--- config.mk ---
export PLATFORM = ihp-sg13g2
export DESIGN_NAME = sad_motion_search
export DESIGN_NICKNAME = d
export VERILOG_FILES = /design/src/rtl/sad_motion_search.sv
export SDC_FILE = /design/constraint.sdc
export NUM_CORES = 1
export LEC_CHECK = 0
export BUFFER_PORTS_ARGS = -buffer_cell sg13g2_buf_4
export CORE_MARGIN = 20
export CORE_UTILIZATION = 56
export CTS_CLUSTER_DIAMETER = 30
export CTS_CLUSTER_SIZE = 7
export DETAILED_ROUTE_END_ITERATION = 10
export GPL_TIMING_DRIVEN = 1
export PLACE_DENSITY = 0.85
export SLEW_MARGIN = 20
export SYNTH_ARGS = -nofsm -noshare
export SYNTH_HDL_FRONTEND = slang
export SYNTH_SLANG_ARGS = --single-unit
--- constraint.sdc ---
create_clock -name clock -period 8.3 [get_ports clock]
set_input_delay 1.66 -clock clock [delete_from_list [all_inputs] [get_ports clock]]
set_output_delay 1.66 -clock clock [all_outputs]
set_load 0.01 [all_outputs]
--- src/rtl/sad_motion_search.sv ---
// Full-search block motion estimator: streams one reference/window pixel pair per cycle,
// accumulates the SAD of every candidate and keeps the earliest minimum in scan order.
module sad_motion_search #(
    parameter int PIX_W      = 8,
    parameter int BLK        = 16,
    parameter int RANGE      = 8,
    parameter int EARLY_TERM = 0,
    localparam int LB        = $clog2(BLK),
    localparam int SW        = BLK + 2 * RANGE,
    localparam int SAD_W     = PIX_W + 2 * LB,
    localparam int MV_W      = $clog2(RANGE) + 1,
    localparam int SA_W      = $clog2(SW * SW)
) (
    input  logic              clock,
    input  logic              reset_n,
    input  logic              start,
    output logic [2*LB-1:0]   ref_addr,
    output logic [SA_W-1:0]   srch_addr,
    output logic              rd_en,
    input  logic [PIX_W-1:0]  ref_data,
    input  logic [PIX_W-1:0]  srch_data,
    output logic              busy,
    output logic              done,
    output logic [SAD_W-1:0]  best_sad,
    output logic [MV_W-1:0]   best_mvx,
    output logic [MV_W-1:0]   best_mvy
);

    typedef enum logic [1:0] {IDLE = 2'd0, RUN = 2'd1, FLUSH = 2'd2, DONE = 2'd3} state_t;

    localparam int              NC      = (2 * RANGE) * (2 * RANGE);
    localparam logic            ET      = (EARLY_TERM != 0);
    localparam logic [SAD_W-1:0] SAD_MAX = {SAD_W{1'b1}};

    state_t            state_r, state_s;
    logic [LB-1:0]     col_r, row_r, col_s, row_s;
    logic [MV_W-1:0]   cx_r, cy_r, cx_s, cy_s;
    logic              pix_last_s, cand_last_s, issue_end_s, abort_s, final_cmp_s;
    logic [SA_W-1:0]   srch_n_s;
    logic [PIX_W-1:0]  diff_s;

    // Stage 1 tracks the read in flight, stage 2 the pixel already folded into acc_r.
    logic              p1_valid_r, p1_first_r, p1_last_r;
    logic [MV_W-1:0]   p1_cx_r, p1_cy_r;
    logic              p2_valid_r, p2_last_r;
    logic [MV_W-1:0]   p2_cx_r, p2_cy_r;
    logic [SAD_W-1:0]  acc_r;

    // Scan position successor, early-abort decision and next window address.
    always_comb begin
        pix_last_s  = (row_r == LB'(BLK - 1)) && (col_r == LB'(BLK - 1));
        cand_last_s = ({cy_r, cx_r} == (2 * MV_W)'(NC - 1));
        abort_s     = 1'b0;
        if (ET && (state_r == RUN) && p2_valid_r && (p2_cx_r == cx_r) && (p2_cy_r == cy_r)
            && ({cy_r, cx_r} != {(2 * MV_W){1'b0}}) && (acc_r >= best_sad)) begin
            abort_s = 1'b1;
        end else begin
            abort_s = 1'b0;
        end
        issue_end_s = (pix_last_s || abort_s) && cand_last_s;
        final_cmp_s = p2_valid_r && p2_last_r;
        col_s = col_r;
        row_s = row_r;
        cx_s  = cx_r;
        cy_s  = cy_r;
        if (pix_last_s || abort_s) begin
            col_s = {LB{1'b0}};
            row_s = {LB{1'b0}};
            if (cx_r == MV_W'(2 * RANGE - 1)) begin
                cx_s = {MV_W{1'b0}};
                cy_s = cy_r + 1'b1;
            end else begin
                cx_s = cx_r + 1'b1;
            end
        end else if (col_r == LB'(BLK - 1)) begin
            col_s = {LB{1'b0}};
            row_s = row_r + 1'b1;
        end else begin
            col_s = col_r + 1'b1;
        end
        srch_n_s = (SA_W'(row_s) + SA_W'(cy_s)) * SA_W'(SW) + SA_W'(col_s) + SA_W'(cx_s);
        diff_s   = (ref_data >= srch_data) ? (ref_data - srch_data) : (srch_data - ref_data);
    end

    // Next-state decode.
    always_comb begin
        state_s = state_r;
        case (state_r)
            IDLE:    if (start) state_s = RUN; else state_s = IDLE;
            RUN:     if (issue_end_s) state_s = FLUSH; else state_s = RUN;
            FLUSH:   if (final_cmp_s || (!p1_valid_r && !p2_valid_r)) state_s = DONE;
                     else state_s = FLUSH;
            DONE:    state_s = IDLE;
            default: state_s = IDLE;
        endcase
    end

    // State register.
    always_ff @(posedge clock or negedge reset_n) begin
        if (!reset_n) state_r <= IDLE;
        else          state_r <= state_s;
    end

    // Address generation, SAD pipeline, best tracking and status outputs.
    always_ff @(posedge clock or negedge reset_n) begin
        if (!reset_n) begin
            col_r      <= {LB{1'b0}};
            row_r      <= {LB{1'b0}};
            cx_r       <= {MV_W{1'b0}};
            cy_r       <= {MV_W{1'b0}};
            ref_addr   <= {(2 * LB){1'b0}};
            srch_addr  <= {SA_W{1'b0}};
            rd_en      <= 1'b0;
            busy       <= 1'b0;
            done       <= 1'b0;
            best_sad   <= SAD_MAX;
            best_mvx   <= {MV_W{1'b0}};
            best_mvy   <= {MV_W{1'b0}};
            p1_valid_r <= 1'b0;
            p1_first_r <= 1'b0;
            p1_last_r  <= 1'b0;
            p1_cx_r    <= {MV_W{1'b0}};
            p1_cy_r    <= {MV_W{1'b0}};
            p2_valid_r <= 1'b0;
            p2_last_r  <= 1'b0;
            p2_cx_r    <= {MV_W{1'b0}};
            p2_cy_r    <= {MV_W{1'b0}};
            acc_r      <= {SAD_W{1'b0}};
        end else begin
            // An abort drops both the read being captured and the data arriving now.
            p1_valid_r <= rd_en && !abort_s;
            p1_first_r <= (row_r == {LB{1'b0}}) && (col_r == {LB{1'b0}});
            p1_last_r  <= pix_last_s;
            p1_cx_r    <= cx_r;
            p1_cy_r    <= cy_r;
            p2_valid_r <= p1_valid_r && !abort_s;
            p2_last_r  <= p1_last_r;
            p2_cx_r    <= p1_cx_r;
            p2_cy_r    <= p1_cy_r;
            if (p1_valid_r && !abort_s) begin
                acc_r <= p1_first_r ? SAD_W'(diff_s) : (acc_r + SAD_W'(diff_s));
            end
            if (final_cmp_s && (acc_r < best_sad)) begin
                best_sad <= acc_r;
                best_mvx <= p2_cx_r - MV_W'(RANGE);
                best_mvy <= p2_cy_r - MV_W'(RANGE);
            end
            case (state_r)
                IDLE: if (start) begin
                    busy      <= 1'b1;
                    rd_en     <= 1'b1;
                    col_r     <= {LB{1'b0}};
                    row_r     <= {LB{1'b0}};
                    cx_r      <= {MV_W{1'b0}};
                    cy_r      <= {MV_W{1'b0}};
                    ref_addr  <= {(2 * LB){1'b0}};
                    srch_addr <= {SA_W{1'b0}};
                    best_sad  <= SAD_MAX;
                    best_mvx  <= {MV_W{1'b0}};
                    best_mvy  <= {MV_W{1'b0}};
                end
                RUN: if (issue_end_s) begin
                    rd_en <= 1'b0;
                end else begin
                    col_r     <= col_s;
                    row_r     <= row_s;
                    cx_r      <= cx_s;
                    cy_r      <= cy_s;
                    ref_addr  <= {row_s, col_s};
                    srch_addr <= srch_n_s;
                end
                FLUSH: if (state_s == DONE) begin
                    done <= 1'b1;
                    busy <= 1'b0;
                end
                DONE:    done <= 1'b0;
                default: done <= 1'b0;
            endcase
        end
    end

endmodule

=== Yosys cells after proc, flatten, opt, wreduce, memory -nomap -nowiden ===
Cells that the tools add are included.

* Bits in registers: 100
* Bits of input ports: 19

* Add/subtract/negate cells: 12
* $lt $le $gt $ge: 2
* Equality and inequality tests: 12
* Muxes and demuxes: 45
* Reduce and logical (&&, ||, !) cells: 19

{| class="wikitable"
|+ Operator list
! kind !! number
|-
| 2-to-1 mux 4 bit || 19
|-
| 2-to-1 mux 16 bit || 4
|-
| case mux 4 bit (2 select lines) || 4
|-
| 2-to-1 mux 8 bit || 3
|-
| adder 10 x 4 -> 10 bit || 2
|-
| 2-to-1 mux 10 bit || 2
|-
| case mux 10 bit (2 select lines) || 1
|-
| adder 16 x 8 -> 16 bit || 1
|-
| adder 4 x 1 -> 4 bit (second input constant) || 4
|-
| < comparator 16 bit || 1
|-
| case mux 8 bit (2 select lines) || 1
|-
| subtractor 8 bit || 2
|-
| equality test 4 bit (second input constant) || 3
|-
| AND reduction 3 bit || 3
|-
| equality test 8 bit (second input constant) || 1
|-
| >= comparator 8 bit || 1
|-
| logical NOT 4 bit || 2
|-
| != test 2 bit (second input constant) || 4
|-
| case mux 2 bit (4 select lines) || 1
|-
| subtractor 4 bit (second input constant) || 2
|-
| equality test 2 bit (second input constant) || 3
|-
| logical AND 1 bit || 6
|-
| 2-to-1 mux 1 bit || 6
|-
| case mux 1 bit (2 select lines) || 3
|-
| 8 further kinds || 11
|}

=== Longest topological paths before layout ===
Gate-level depths: netlist (run 1).

* Word-level depth: 8
* Depth in mapped cells: 18

=== Worst setup path before layout (run 1) ===
No wires, ideal clock.

* Path kind: input to register
* Start point: input ref_data[2]
* End point: register acc_r[14]
* Arrival: 3.722 ns
* Required time: 8.173 ns
* Slack: 4.451 ns
* Cell stages on the path: 15
* Buffers on the path: 2
* Cell sequence: buf_8 xnor2_1 and2_1 and4_1 nor3_2 or3_1 a221oi_1 nand3_1 a21oi_1 o21ai_1 a221oi_1 a221oi_1 buf_4 or4_1 o21ai_1

* Word-level cells in the longest chain between the ends: 4
* Elaborated cells on any way between the ends: 6

{| class="wikitable"
|+ Ends and longest elaborated chain
! element !! RTL line !! RTL
|-
| start, declared || 20 || <nowiki>input logic [PIX_W-1:0] ref_data,</nowiki>
|-
| subtractor 8 bit or >= comparator 8 bit (tied branches) || 82 || <nowiki>diff_s = (ref_data >= srch_data) ? (ref_data - srch_data) : (srch_data - ref_data);</nowiki>
|-
| 2-to-1 mux 8 bit * || 82 ||
|-
| adder 16 x 8 -> 16 bit * || 141 || <nowiki>acc_r <= p1_first_r ? SAD_W'(diff_s) : (acc_r + SAD_W'(diff_s));</nowiki>
|-
| 2-to-1 mux 16 bit * || 141 ||
|-
| end signal, assigned || 128 || <nowiki>acc_r <= {SAD_W{1'b0}};</nowiki>
|-
| end signal, assigned || 141 ||
|-
| end, declared || 47 || <nowiki>logic [SAD_W-1:0] acc_r;</nowiki>
|}

Every way passes the cells marked *; elsewhere a longest branch is shown, timed or not.
A chain may end at the register's enable or synchronous reset.

=== Worst setup path after layout (run 1) ===
* Start point: input srch_data[4]
* End point: register acc_r[15]

* Word-level cells in the longest chain between the ends: 4
* Elaborated cells on any way between the ends: 6

{| class="wikitable"
|+ Ends and longest elaborated chain
! element !! RTL line !! RTL
|-
| start, declared || 21 || <nowiki>input logic [PIX_W-1:0] srch_data,</nowiki>
|-
| subtractor 8 bit or >= comparator 8 bit (tied branches) || 82 ||
|-
| 2-to-1 mux 8 bit * || 82 ||
|-
| adder 16 x 8 -> 16 bit * || 141 ||
|-
| 2-to-1 mux 16 bit * || 141 ||
|}

Marks and branches as above.

==> results of run 1 <==
==> routing by layer <==
layer | vias up | wire (um) | track usage (%) | share of wire, %
Metal5 | - | 0 | 0 | 0
Metal4 | 0 | 1110 | 0.391 | 5.6
Metal3 | 221 | 8130 | 12.6 | 41
Metal2 | 2392 | 10700 | 23.1 | 54
Metal1 | 2737 | - | - | -
==> logic make-up after synthesis <==
family / after synthesis / synth area share (%)
XOR/XNOR: 35 / 4.79
buffers and inverters: 99 / 6.66
multiplexers: 19 / 3.44
AO/OA/AOI/OAI: 185 / 17.5
flip-flops: 92 / 42.5
AND/OR/NAND/NOR: 301 / 25.1
==> power groups by stage <==
stage          logic (mW)  clock network (mW)  registers (mW)
2_1_floorplan       0.233                   0           0.692
3_3_place_gp        0.296                   0           0.711
3_5_place_dp        0.312                   0           0.715
4_1_cts             0.314               0.261           0.710
5_1_grt             0.349               0.276           0.716
6_report            0.318               0.257           0.710
==> worst max-delay path: stages <==
cell      delay, ns
buf_4          0.09
xor2_1         0.14
nor3_2         0.21
nand4_1        0.26
a22oi_1        0.26
nor4_1         0.12
o21ai_1        0.26
a21oi_1        0.17
a21oi_1        0.16
o21ai_1        0.13
a221oi_1       0.28
a221oi_1       0.25
buf_1          0.19
or3_1          0.18
mux2_1         0.14
==> worst max-delay path by stage <==
stage                            to  cells past startpoint
final                     acc_r[15]                     15
after global routing      acc_r[15]                     15
after detailed placement  acc_r[15]                     15
after floorplan           acc_r[14]                     15
after global placement    acc_r[15]                     15
after CTS                 acc_r[15]                     15
==> final cells by class <==
cell class | count | area [um^2] | area share (%)
clock buffers | 17 | 392 | 3.32
clock inverters | 4 | 21.8 | 0.185
inverters | 48 | 261 | 2.22
multi-input cells | 540 | 5390 | 45.7
flip-flops and latches | 92 | 4510 | 38.2
repair buffers | 106 | 1230 | 10.4
==> synth_stat cells <==
library cell,instances
mux2_1,18
buf_16,1
xor2_1,6
and4_1,2
nand4_1,6
nand3_1,30
buf_1,41
dfrbpq_1,92
and2_1,24
or2_1,5
a21oi_2,2
nor2_1,86
o21ai_1,87
nor3_1,15
a21oi_1,49
nand2_1,56
xnor2_1,29
nand3b_1,1
a22oi_1,18
mux4_1,1
or4_1,6
inv_1,48
buf_2,7
nor3_2,3
nand2_2,2
nor2_2,1
or3_1,10
buf_8,1
nor2b_2,2
nor4_2,1
nor2b_1,14
nand2b_1,20
a21o_1,14
a221oi_1,15
and3_1,7
nor4_1,10
buf_4,1
==> per-stage QoR <==
step / utilization (%) / setup slack, ns / instances / hold slack (ns)
floorplan: - / 4.45 / 731 / 0.184
global placement: 62.7 / 4.04 / 786 / 0.184
detailed placement: 62.7 / 3.77 / 786 / 0.184
CTS: 64.9 / 4.11 / 807 / 0.196
global route: 64.9 / 3.81 / 807 / 0.201
finish: 64.9 / 4.02 / 807 / 0.195
==> state kept, by name, indices dropped and copies added (netlist names), 8 cells and up <==
signal     count
best_sad      16
ref_addr       8
acc_r         16
srch_addr     10
==> flow_summary.yaml, run 1 <==
critical_path:
  worstPathRequired_ns: 8.52
  reg2reg_slack_ns: 5.37
  path_max_fanout: 8
  crit_type: "input pin to register"
  cp-startpoint: "srch_data[4]"
  worstPathArrival_ns: 4.50
  reg2reg_depth: 12
  r2r_start: "ref_addr[2]"
  startpoint_type: "input pin"
  r2r-end: "ref_addr[4]"
  end_kind: "register"
worst_hold_path:
  hold_path_depth: 0
  hold_start: "p1_cy_r[0]"
  hold_end: "p2_cy_r[0]"
  min_path_type: "register to register"
logic_synthesis:
  synth.distinct_cells: 37
  syn_area_per_cell_um2: 14.5
  synth_top_area_share_pct: 42.5
  syn_nets: 750
  synth_area_leaders: "dfrbpq_1 43%, o21ai_1 7.4%, nor2_1 5.9%"
  ys_ff_latch: 92
  ys_seq_area_share_pct: 42.5
  yosysTopAreaCell: "dfrbpq_1"
  syn_area_mm2: 0.0106
  syn_inst: 731
  yosysWarnings: 1
cts:
  clock_latency_ns: 0.34
  clock-root-buffer: "buf_4"
  numCtsBuffers: 17
  cts-resized-gates: 0
  cts.sinks: 92
  cts_setup_buffers: 0
  h-tree-depth: 4
  clk_pin_slew_ns: 0.04
  tritoncts: "done"
  clk_path_buf_depth: 2
  hold_buffers: 0
routing:
  vias_per_cell: 6.63
  vias: 5350
  wire_per_inst_um: 24.7
  wirelength_um: 19900
  drt-initial-drc-count: 439
  drc: 0
  firstDrtPassIters: 5
  ant_nets: 0
timing:
  drv_fanout: 1
  setup_viol: 0
  fin_crit_ns: 4.28
  finalCritPeriodShare_pct: 51.6
  rsz0062_at_grt: "false"
  maxSlewHeadroom_pct: 85.4
  fmax_ghz: 0.234
  tns_ns: 0
  skew_ns: 0.00493
  worst-slew-pin-transition_ns: 0.367
  maxSlewViolCount: 0
  hold_viol: 0
floorplanning:
  io_pins: 64
  die_y_um: 178
  dieWidth_um: 178
  die_area_mm2: 0.0315
  taps: 0
  rows: 35
  start_util_pct: 58.4
  coreArea_mm2: 0.0182
cells_and_area:
  nets: 824
  n_antenna_cell: 0
  final_cell_mix: "92 x dfrbpq_1, 87 x o21ai_1, 86 x nor2_1"
  final_common_cell: "dfrbpq_1"
  fillers: 914
  areaGrowthSynthToFinish_pct: 11.3
  design_area_mm2: 0.0118
  layout-drive-gt1-share_pct: 11.3
placement:
  placed_cell_area_mm2: 0.0114
  globalplace.congestion: 0.559
  numPortBuffers: 63
  place_hpwl_um: 15600
global_routing:
  grt_max_degree: 17
  grt-ovfl-total: 0
  grt_pass1_wl_um: 32600
  grt_util_all_layers_pct: 8.70
  antenna_found_initial: 0
  grt_pass1_vias: 5224
power:
  pwr-share-clk_pct: 20.0
  p_leak_nw: 472
  peakVddDrop_uv: 1440
  p_seq_share_pct: 55.3
  p_int_uw: 955
  finalPower_mw: 1.28
  power-per-cell-area_mw_per_mm2: 109
  combPwrFrac_pct: 24.7
  switching_share_pct: 25.6
  p_sw_uw: 329
run_status:
  status: "complete, but fails checks"
  failed_checks: "fanout limit"
flow_run:
  cap_violations: 0
(Power assumes the default switching activity.)
==> inputs of run 2 (changes only) <==
--- a/config.mk
+++ b/config.mk
@@ -7,7 +7,7 @@
 export LEC_CHECK = 0
 export BUFFER_PORTS_ARGS = -buffer_cell sg13g2_buf_4
 export CORE_MARGIN = 20
-export CORE_UTILIZATION = 56
+export CORE_UTILIZATION = 54
 export CTS_CLUSTER_DIAMETER = 30
 export CTS_CLUSTER_SIZE = 7
 export DETAILED_ROUTE_END_ITERATION = 10
==> constraint.sdc (replaced) <==
create_clock -name clock -period 3.9 [get_ports clock]
set_input_delay 0.78 -clock clock [delete_from_list [all_inputs] [get_ports clock]]
set_output_delay 0.78 -clock clock [all_outputs]
set_load 0.01 [all_outputs]
==> run 2 against run 1 <==
The run still ends with fanout limit unresolved. Worst hold slack worse by 0.0027 ns. First-iteration DRC count fell by 14%. Via count rose by 0.49%. Global-route usage is 0.35 points lower. Setup slack worse by 3.4 ns. Final area grew 3.0%. Die area is 2.9% higher. Clock power grew to 3.5 times the previous value. Total power up 140%. Flip-flop and latch count did not move. Combinational power rose by 110%. Count of clock-buffer cells in the layout unchanged. Critical endpoint is now acc_r[14]. Largest power group unchanged.
==> flow_summary.yaml, run 2 (synthesis gave the netlist of run 1 again) <==
timing:
  fin_crit_ns: 3.31
  worst_slack_ns: 0.590
  drv_fanout: 1
  skew_ns: 0.00409
  setup_viol: 0
  rsz0062_at_grt: "false"
  maxSlewHeadroom_pct: 85.1
  maxSlewViolCount: 0
  hold_viol: 0
  tns_ns: 0
  worst-slew-pin-transition_ns: 0.375
  finalCritPeriodShare_pct: 84.9
  fmax_ghz: 0.302
floorplanning:
  die_area_mm2: 0.0324
  rows: 36
  start_util_pct: 55.8
  taps: 0
  dieWidth_um: 180
  die_y_um: 180
  coreArea_mm2: 0.0190
  io_pins: 64
cells_and_area:
  layout-drive-gt1-share_pct: 11.3
  seqCellArea_mm2: 0.00451
  reg.largest.list: "acc_r (16), best_sad (16), srch_addr (10)"
  final_cell_mix: "92 x dfrbpq_1, 87 x o21ai_1, 86 x nor2_1"
  nets: 823
  areaGrowthSynthToFinish_pct: 14.6
  design_area_mm2: 0.0121
  fillers: 959
  multi_input_area_mm2: 0.00539
  final_common_cell: "dfrbpq_1"
  n_antenna_cell: 0
critical_path:
  crit_top_cell: "o21ai_1"
  cpMaxStageDelayCell: "o21ai_1"
  end_kind: "register"
  critPathTopFamily: "compound AO/OA/AOI/OAI gates"
  startpoint_type: "input pin"
  cpPeakStageDelay_ns: 0.29
  worstPathRequired_ns: 4.06
  crit_type: "input pin to register"
  crit_chain: "buf_4 > nor2b_1 > o21ai_1 > and4_1 > nor2_1 > a221oi_1 > o21ai_1 > nand3_1 > o21ai_1 > o21ai_1 > a221oi_1 > a221oi_1 > buf_1 > or4_1 > o21ai_1"
  worstPathArrival_ns: 3.47
  worst-path-buf-inv: 2
  path_max_fanout: 8
  reg2reg_slack_ns: 0.88
global_routing:
  grt_max_degree: 17
  grt_pass1_wl_um: 32800
  antenna_found_initial: 0
  grt-ovfl-total: 0
  grt_pass1_vias: 5278
  grt_util_all_layers_pct: 8.35
routing:
  vias_per_cell: 6.67
  wire_per_inst_um: 24.8
  vias: 5376
  wirelength_um: 20000
  firstDrtPassIters: 4
  drc: 0
  ant_nets: 0
  drt-initial-drc-count: 379
run_status:
  failed_checks: "fanout limit"
  status: "complete, but fails checks"
flow_run:
  cap_violations: 0
cts:
  cts.sinks: 92
  h-tree-depth: 4
  clk_pin_slew_ns: 0.03
  clock_latency_ns: 0.29
  clk_path_buf_depth: 2
  tritoncts: "done"
  hold_buffers: 0
  numCtsBuffers: 17
  cts_setup_buffers: 0
  clock-root-buffer: "buf_8"
  cts-resized-gates: 0
placement:
  numPortBuffers: 63
  dp_slack_ns: 0.402
  place_hpwl_um: 15600
  placed_cell_area_mm2: 0.0114
  globalplace.congestion: 0.560
power:
  p_leak_nw: 512
  peakVddDrop_uv: 2480
  power-per-cell-area_mw_per_mm2: 253
worst_hold_path:
  min_path_type: "register to register"
## run 2: power by group
group	total [mW]	internal, mW	switching [mW]
Sequential	1.51	1.41	0.0943
Combinational	0.670	0.308	0.362
Clock	0.895	0.616	0.279
Total	3.07	2.34	0.735
## run 2: stage by stage
step	util (%)	instances	power, mW	hold slack, ns
2_1_floorplan	-	731	1.97	0.184
3_3_place_gp	59.8	785	2.14	0.184
3_5_place_dp	59.8	785	2.18	0.184
4_1_cts	63.9	806	3.08	0.195
5_1_grt	63.9	806	3.20	0.199
6_report	63.9	806	3.07	0.192
## run 2: layout make-up
cell class                 instances  share of cell area [%]
sequential                        92                    37.1
clock buffer                      17                    6.17
clock inverter                     4                   0.179
multi-input combinational        540                    44.3
timing repair buffer             105                    10.0
inverter                          48                    2.15
## run 2: path summary, 6_finish.rpt
check,from,to,depth (start not counted)
worst max-delay path,srch_data[0],acc_r[14],15
worst min-delay path,p1_cx_r[3],p2_cx_r[3],0
worst max register to register,ref_addr[2],ref_addr[7],12
worst min register to register,p1_cx_r[3],p2_cx_r[3],0
max in group asynchronous,reset_n,best_mvy[3],5
min in group asynchronous,reset_n,ref_addr[6],1
## run 2: worst reg2reg max path: cells and delay by family, from the launching register on
family / cells / stage delay, ns
and+or+nand+nor: 8 / 1.99
AOI/OAI and AO/OA: 3 / 0.37
buffers and inverters: 1 / 0.26
DFF: 1 / 0.25
## run 2: per-layer routing
layer	up-vias	GRT usage, %	wire (um)
Metal1	2735	-	-
Metal2	2429	22.5	11000
Metal3	204	11.9	7900
Metal4	8	0.330	1060
Metal5	-	0	55
==> inputs of run 3 (changes only) <==
==> constraint.sdc (replaced) <==
create_clock -name clock -period 2.9 [get_ports clock]
set_input_delay 0.58 -clock clock [delete_from_list [all_inputs] [get_ports clock]]
set_output_delay 0.58 -clock clock [all_outputs]
set_load 0.01 [all_outputs]
==> run 3 against run 2 <==
The run still ends with fanout limit unresolved. Final area grew 2.3%. Clock skew about the same. Utilization grew 1.5 points. Count of clock-buffer cells in the layout is the same. Flip-flop and latch count unchanged. Wire length up 6.1%. Via count increased by 5.8%. Setup slack got worse by 0.52 ns. Register-to-register slack got worse by 0.48 ns. Global-route usage increased by 0.40 points. Largest cell class unchanged. Largest power group unchanged.
==> flow_summary.yaml, run 3 (synthesis gave the netlist of run 1 again) <==
run_status:
  status: "complete, but fails checks"
  failed_checks: "fanout limit"
worst_hold_path:
  min_path_type: "register to register"
critical_path:
  startpoint_type: "input pin"
  worstPathArrival_ns: 2.99
  end_kind: "register"
  worstPathRequired_ns: 3.06
  crit_type: "input pin to register"
  path_max_fanout: 8
routing:
  drc: 0
  wl_metal4_um: 1560
  wl_metal2_um: 11400
  vias_per_cell: 6.77
  firstDrtPassIters: 5
  drt-initial-drc-count: 546
  route.metal3.wl_um: 8210
  top_layer: "Metal5"
  ant_nets: 0
  vias: 5686
  wirelength_um: 21200
  wire_per_inst_um: 25.2
floorplanning:
  coreArea_mm2: 0.0190
  taps: 0
  rows: 36
  io_pins: 64
  dieWidth_um: 180
  die_area_mm2: 0.0324
  die_y_um: 180
  start_util_pct: 55.8
global_routing:
  grt_pass1_vias: 5307
  antenna_found_initial: 0
  grt_pass1_wl_um: 34100
  grt_util_all_layers_pct: 8.75
  grt-ovfl-total: 0
  grt_max_degree: 17
placement:
  placed_cell_area_mm2: 0.0116
  numPortBuffers: 63
  globalplace.congestion: 0.528
  place_hpwl_um: 16000
timing:
  drv_fanout: 1
  hold_viol: 0
  worst-slew-pin-transition_ns: 0.328
  whs_ns: 0.191
  fin_crit_ns: 2.83
  maxSlewHeadroom_pct: 86.9
  maxSlewViolCount: 0
  setup_viol: 0
  finalCritPeriodShare_pct: 97.6
  skew_ns: 0.00402
  fmax_ghz: 0.353
power:
  p_leak_nw: 506
  power-per-cell-area_mw_per_mm2: 340
  peakVddDrop_uv: 2460
cells_and_area:
  nets: 857
  final_common_cell: "dfrbpq_1"
  areaGrowthSynthToFinish_pct: 17.2
  final_cell_mix: "92 x dfrbpq_1, 87 x o21ai_1, 86 x nor2_1"
  layout-drive-gt1-share_pct: 11.5
  reg.largest.list: "acc_r (16), best_sad (16), srch_addr (10)"
  design_area_mm2: 0.0124
  n_antenna_cell: 0
cts:
  cts.sinks: 92
  clock-root-buffer: "buf_8"
  hold_buffers: 0
  tritoncts: "done"
  h-tree-depth: 4
  numCtsBuffers: 17
  clock_latency_ns: 0.29
  clk_path_buf_depth: 2
  clk_pin_slew_ns: 0.03
flow_run:
  cap_violations: 0
run 3: cell types whose count changed in the layout (fill, tap and decap cells not counted), sizes merged:
| cell | change |
|---|---|
| buf | +34 |
run 3: per-stage QoR:
stage / total power, mW / cells / TNS [ns] / utilization (%) / worst slack [ns]
2_1_floorplan: 2.65 / 731 / 0 / - / 0.131
3_3_place_gp: 2.91 / 810 / 0 / 60.8 / 0.0347
3_5_place_dp: 2.97 / 810 / -0.775 / 60.8 / -0.139
4_1_cts: 4.21 / 831 / 0 / 64.9 / 0.133
5_1_grt: 4.39 / 840 / -0.0171 / 65.3 / -0.0171
6_report: 4.22 / 840 / 0 / 65.3 / 0.0708
run 3: final timing paths:
check / startpoint / endpoint / slack (ns) / cells after the start
max: srch_data[4] / acc_r[14] / 0.07 / 15
min: p1_cx_r[1] / p2_cx_r[1] / 0.19 / 0
max reg2reg: ref_addr[2] / srch_addr[8] / 0.40 / 14
min reg2reg: p1_cx_r[1] / p2_cx_r[1] / 0.19 / 0
max in group asynchronous: reset_n / cx_r[1] / 1.65 / 4
min in group asynchronous: reset_n / p1_cy_r[1] / 0.50 / 1
run 3: power breakdown:
group          switching [mW]  internal, mW  total, mW
registers               0.133          1.90       2.03
logic                   0.527         0.450      0.977
clock network           0.382         0.828       1.21
total                    1.04          3.18       4.22
run 3: worst max-delay path: stages:
cell	delay (ns)
buf_4	0.09
xor2_1	0.13
nor3_2	0.21
and4_1	0.26
nor3_1	0.12
or4_1	0.22
a221oi_1	0.19
xor2_1	0.17
o21ai_1	0.14
o21ai_1	0.10
a221oi_1	0.20
a221oi_1	0.18
buf_2	0.15
or4_1	0.20
o21ai_1	0.04
run 3: what timing repair did:
item                       4_1_cts  5_1_grt
setup buffers                    0        9
gates resized for setup          0        3
setup endpoints to repair        0       11
run 3: cell type report:
type	count	area (um^2)
timing repair buffer	139	1480
clock inverter	4	21.8
sequential	92	4510
clock buffer	17	749
multi-input combinational	540	5410
fill	896	6590
inverter	48	261
run 3: metal layers:
metal,up-vias,track usage [%]
Metal1,2803,-
Metal2,2574,24.4
Metal3,305,11.7
Metal4,4,0.454
Metal5,-,0
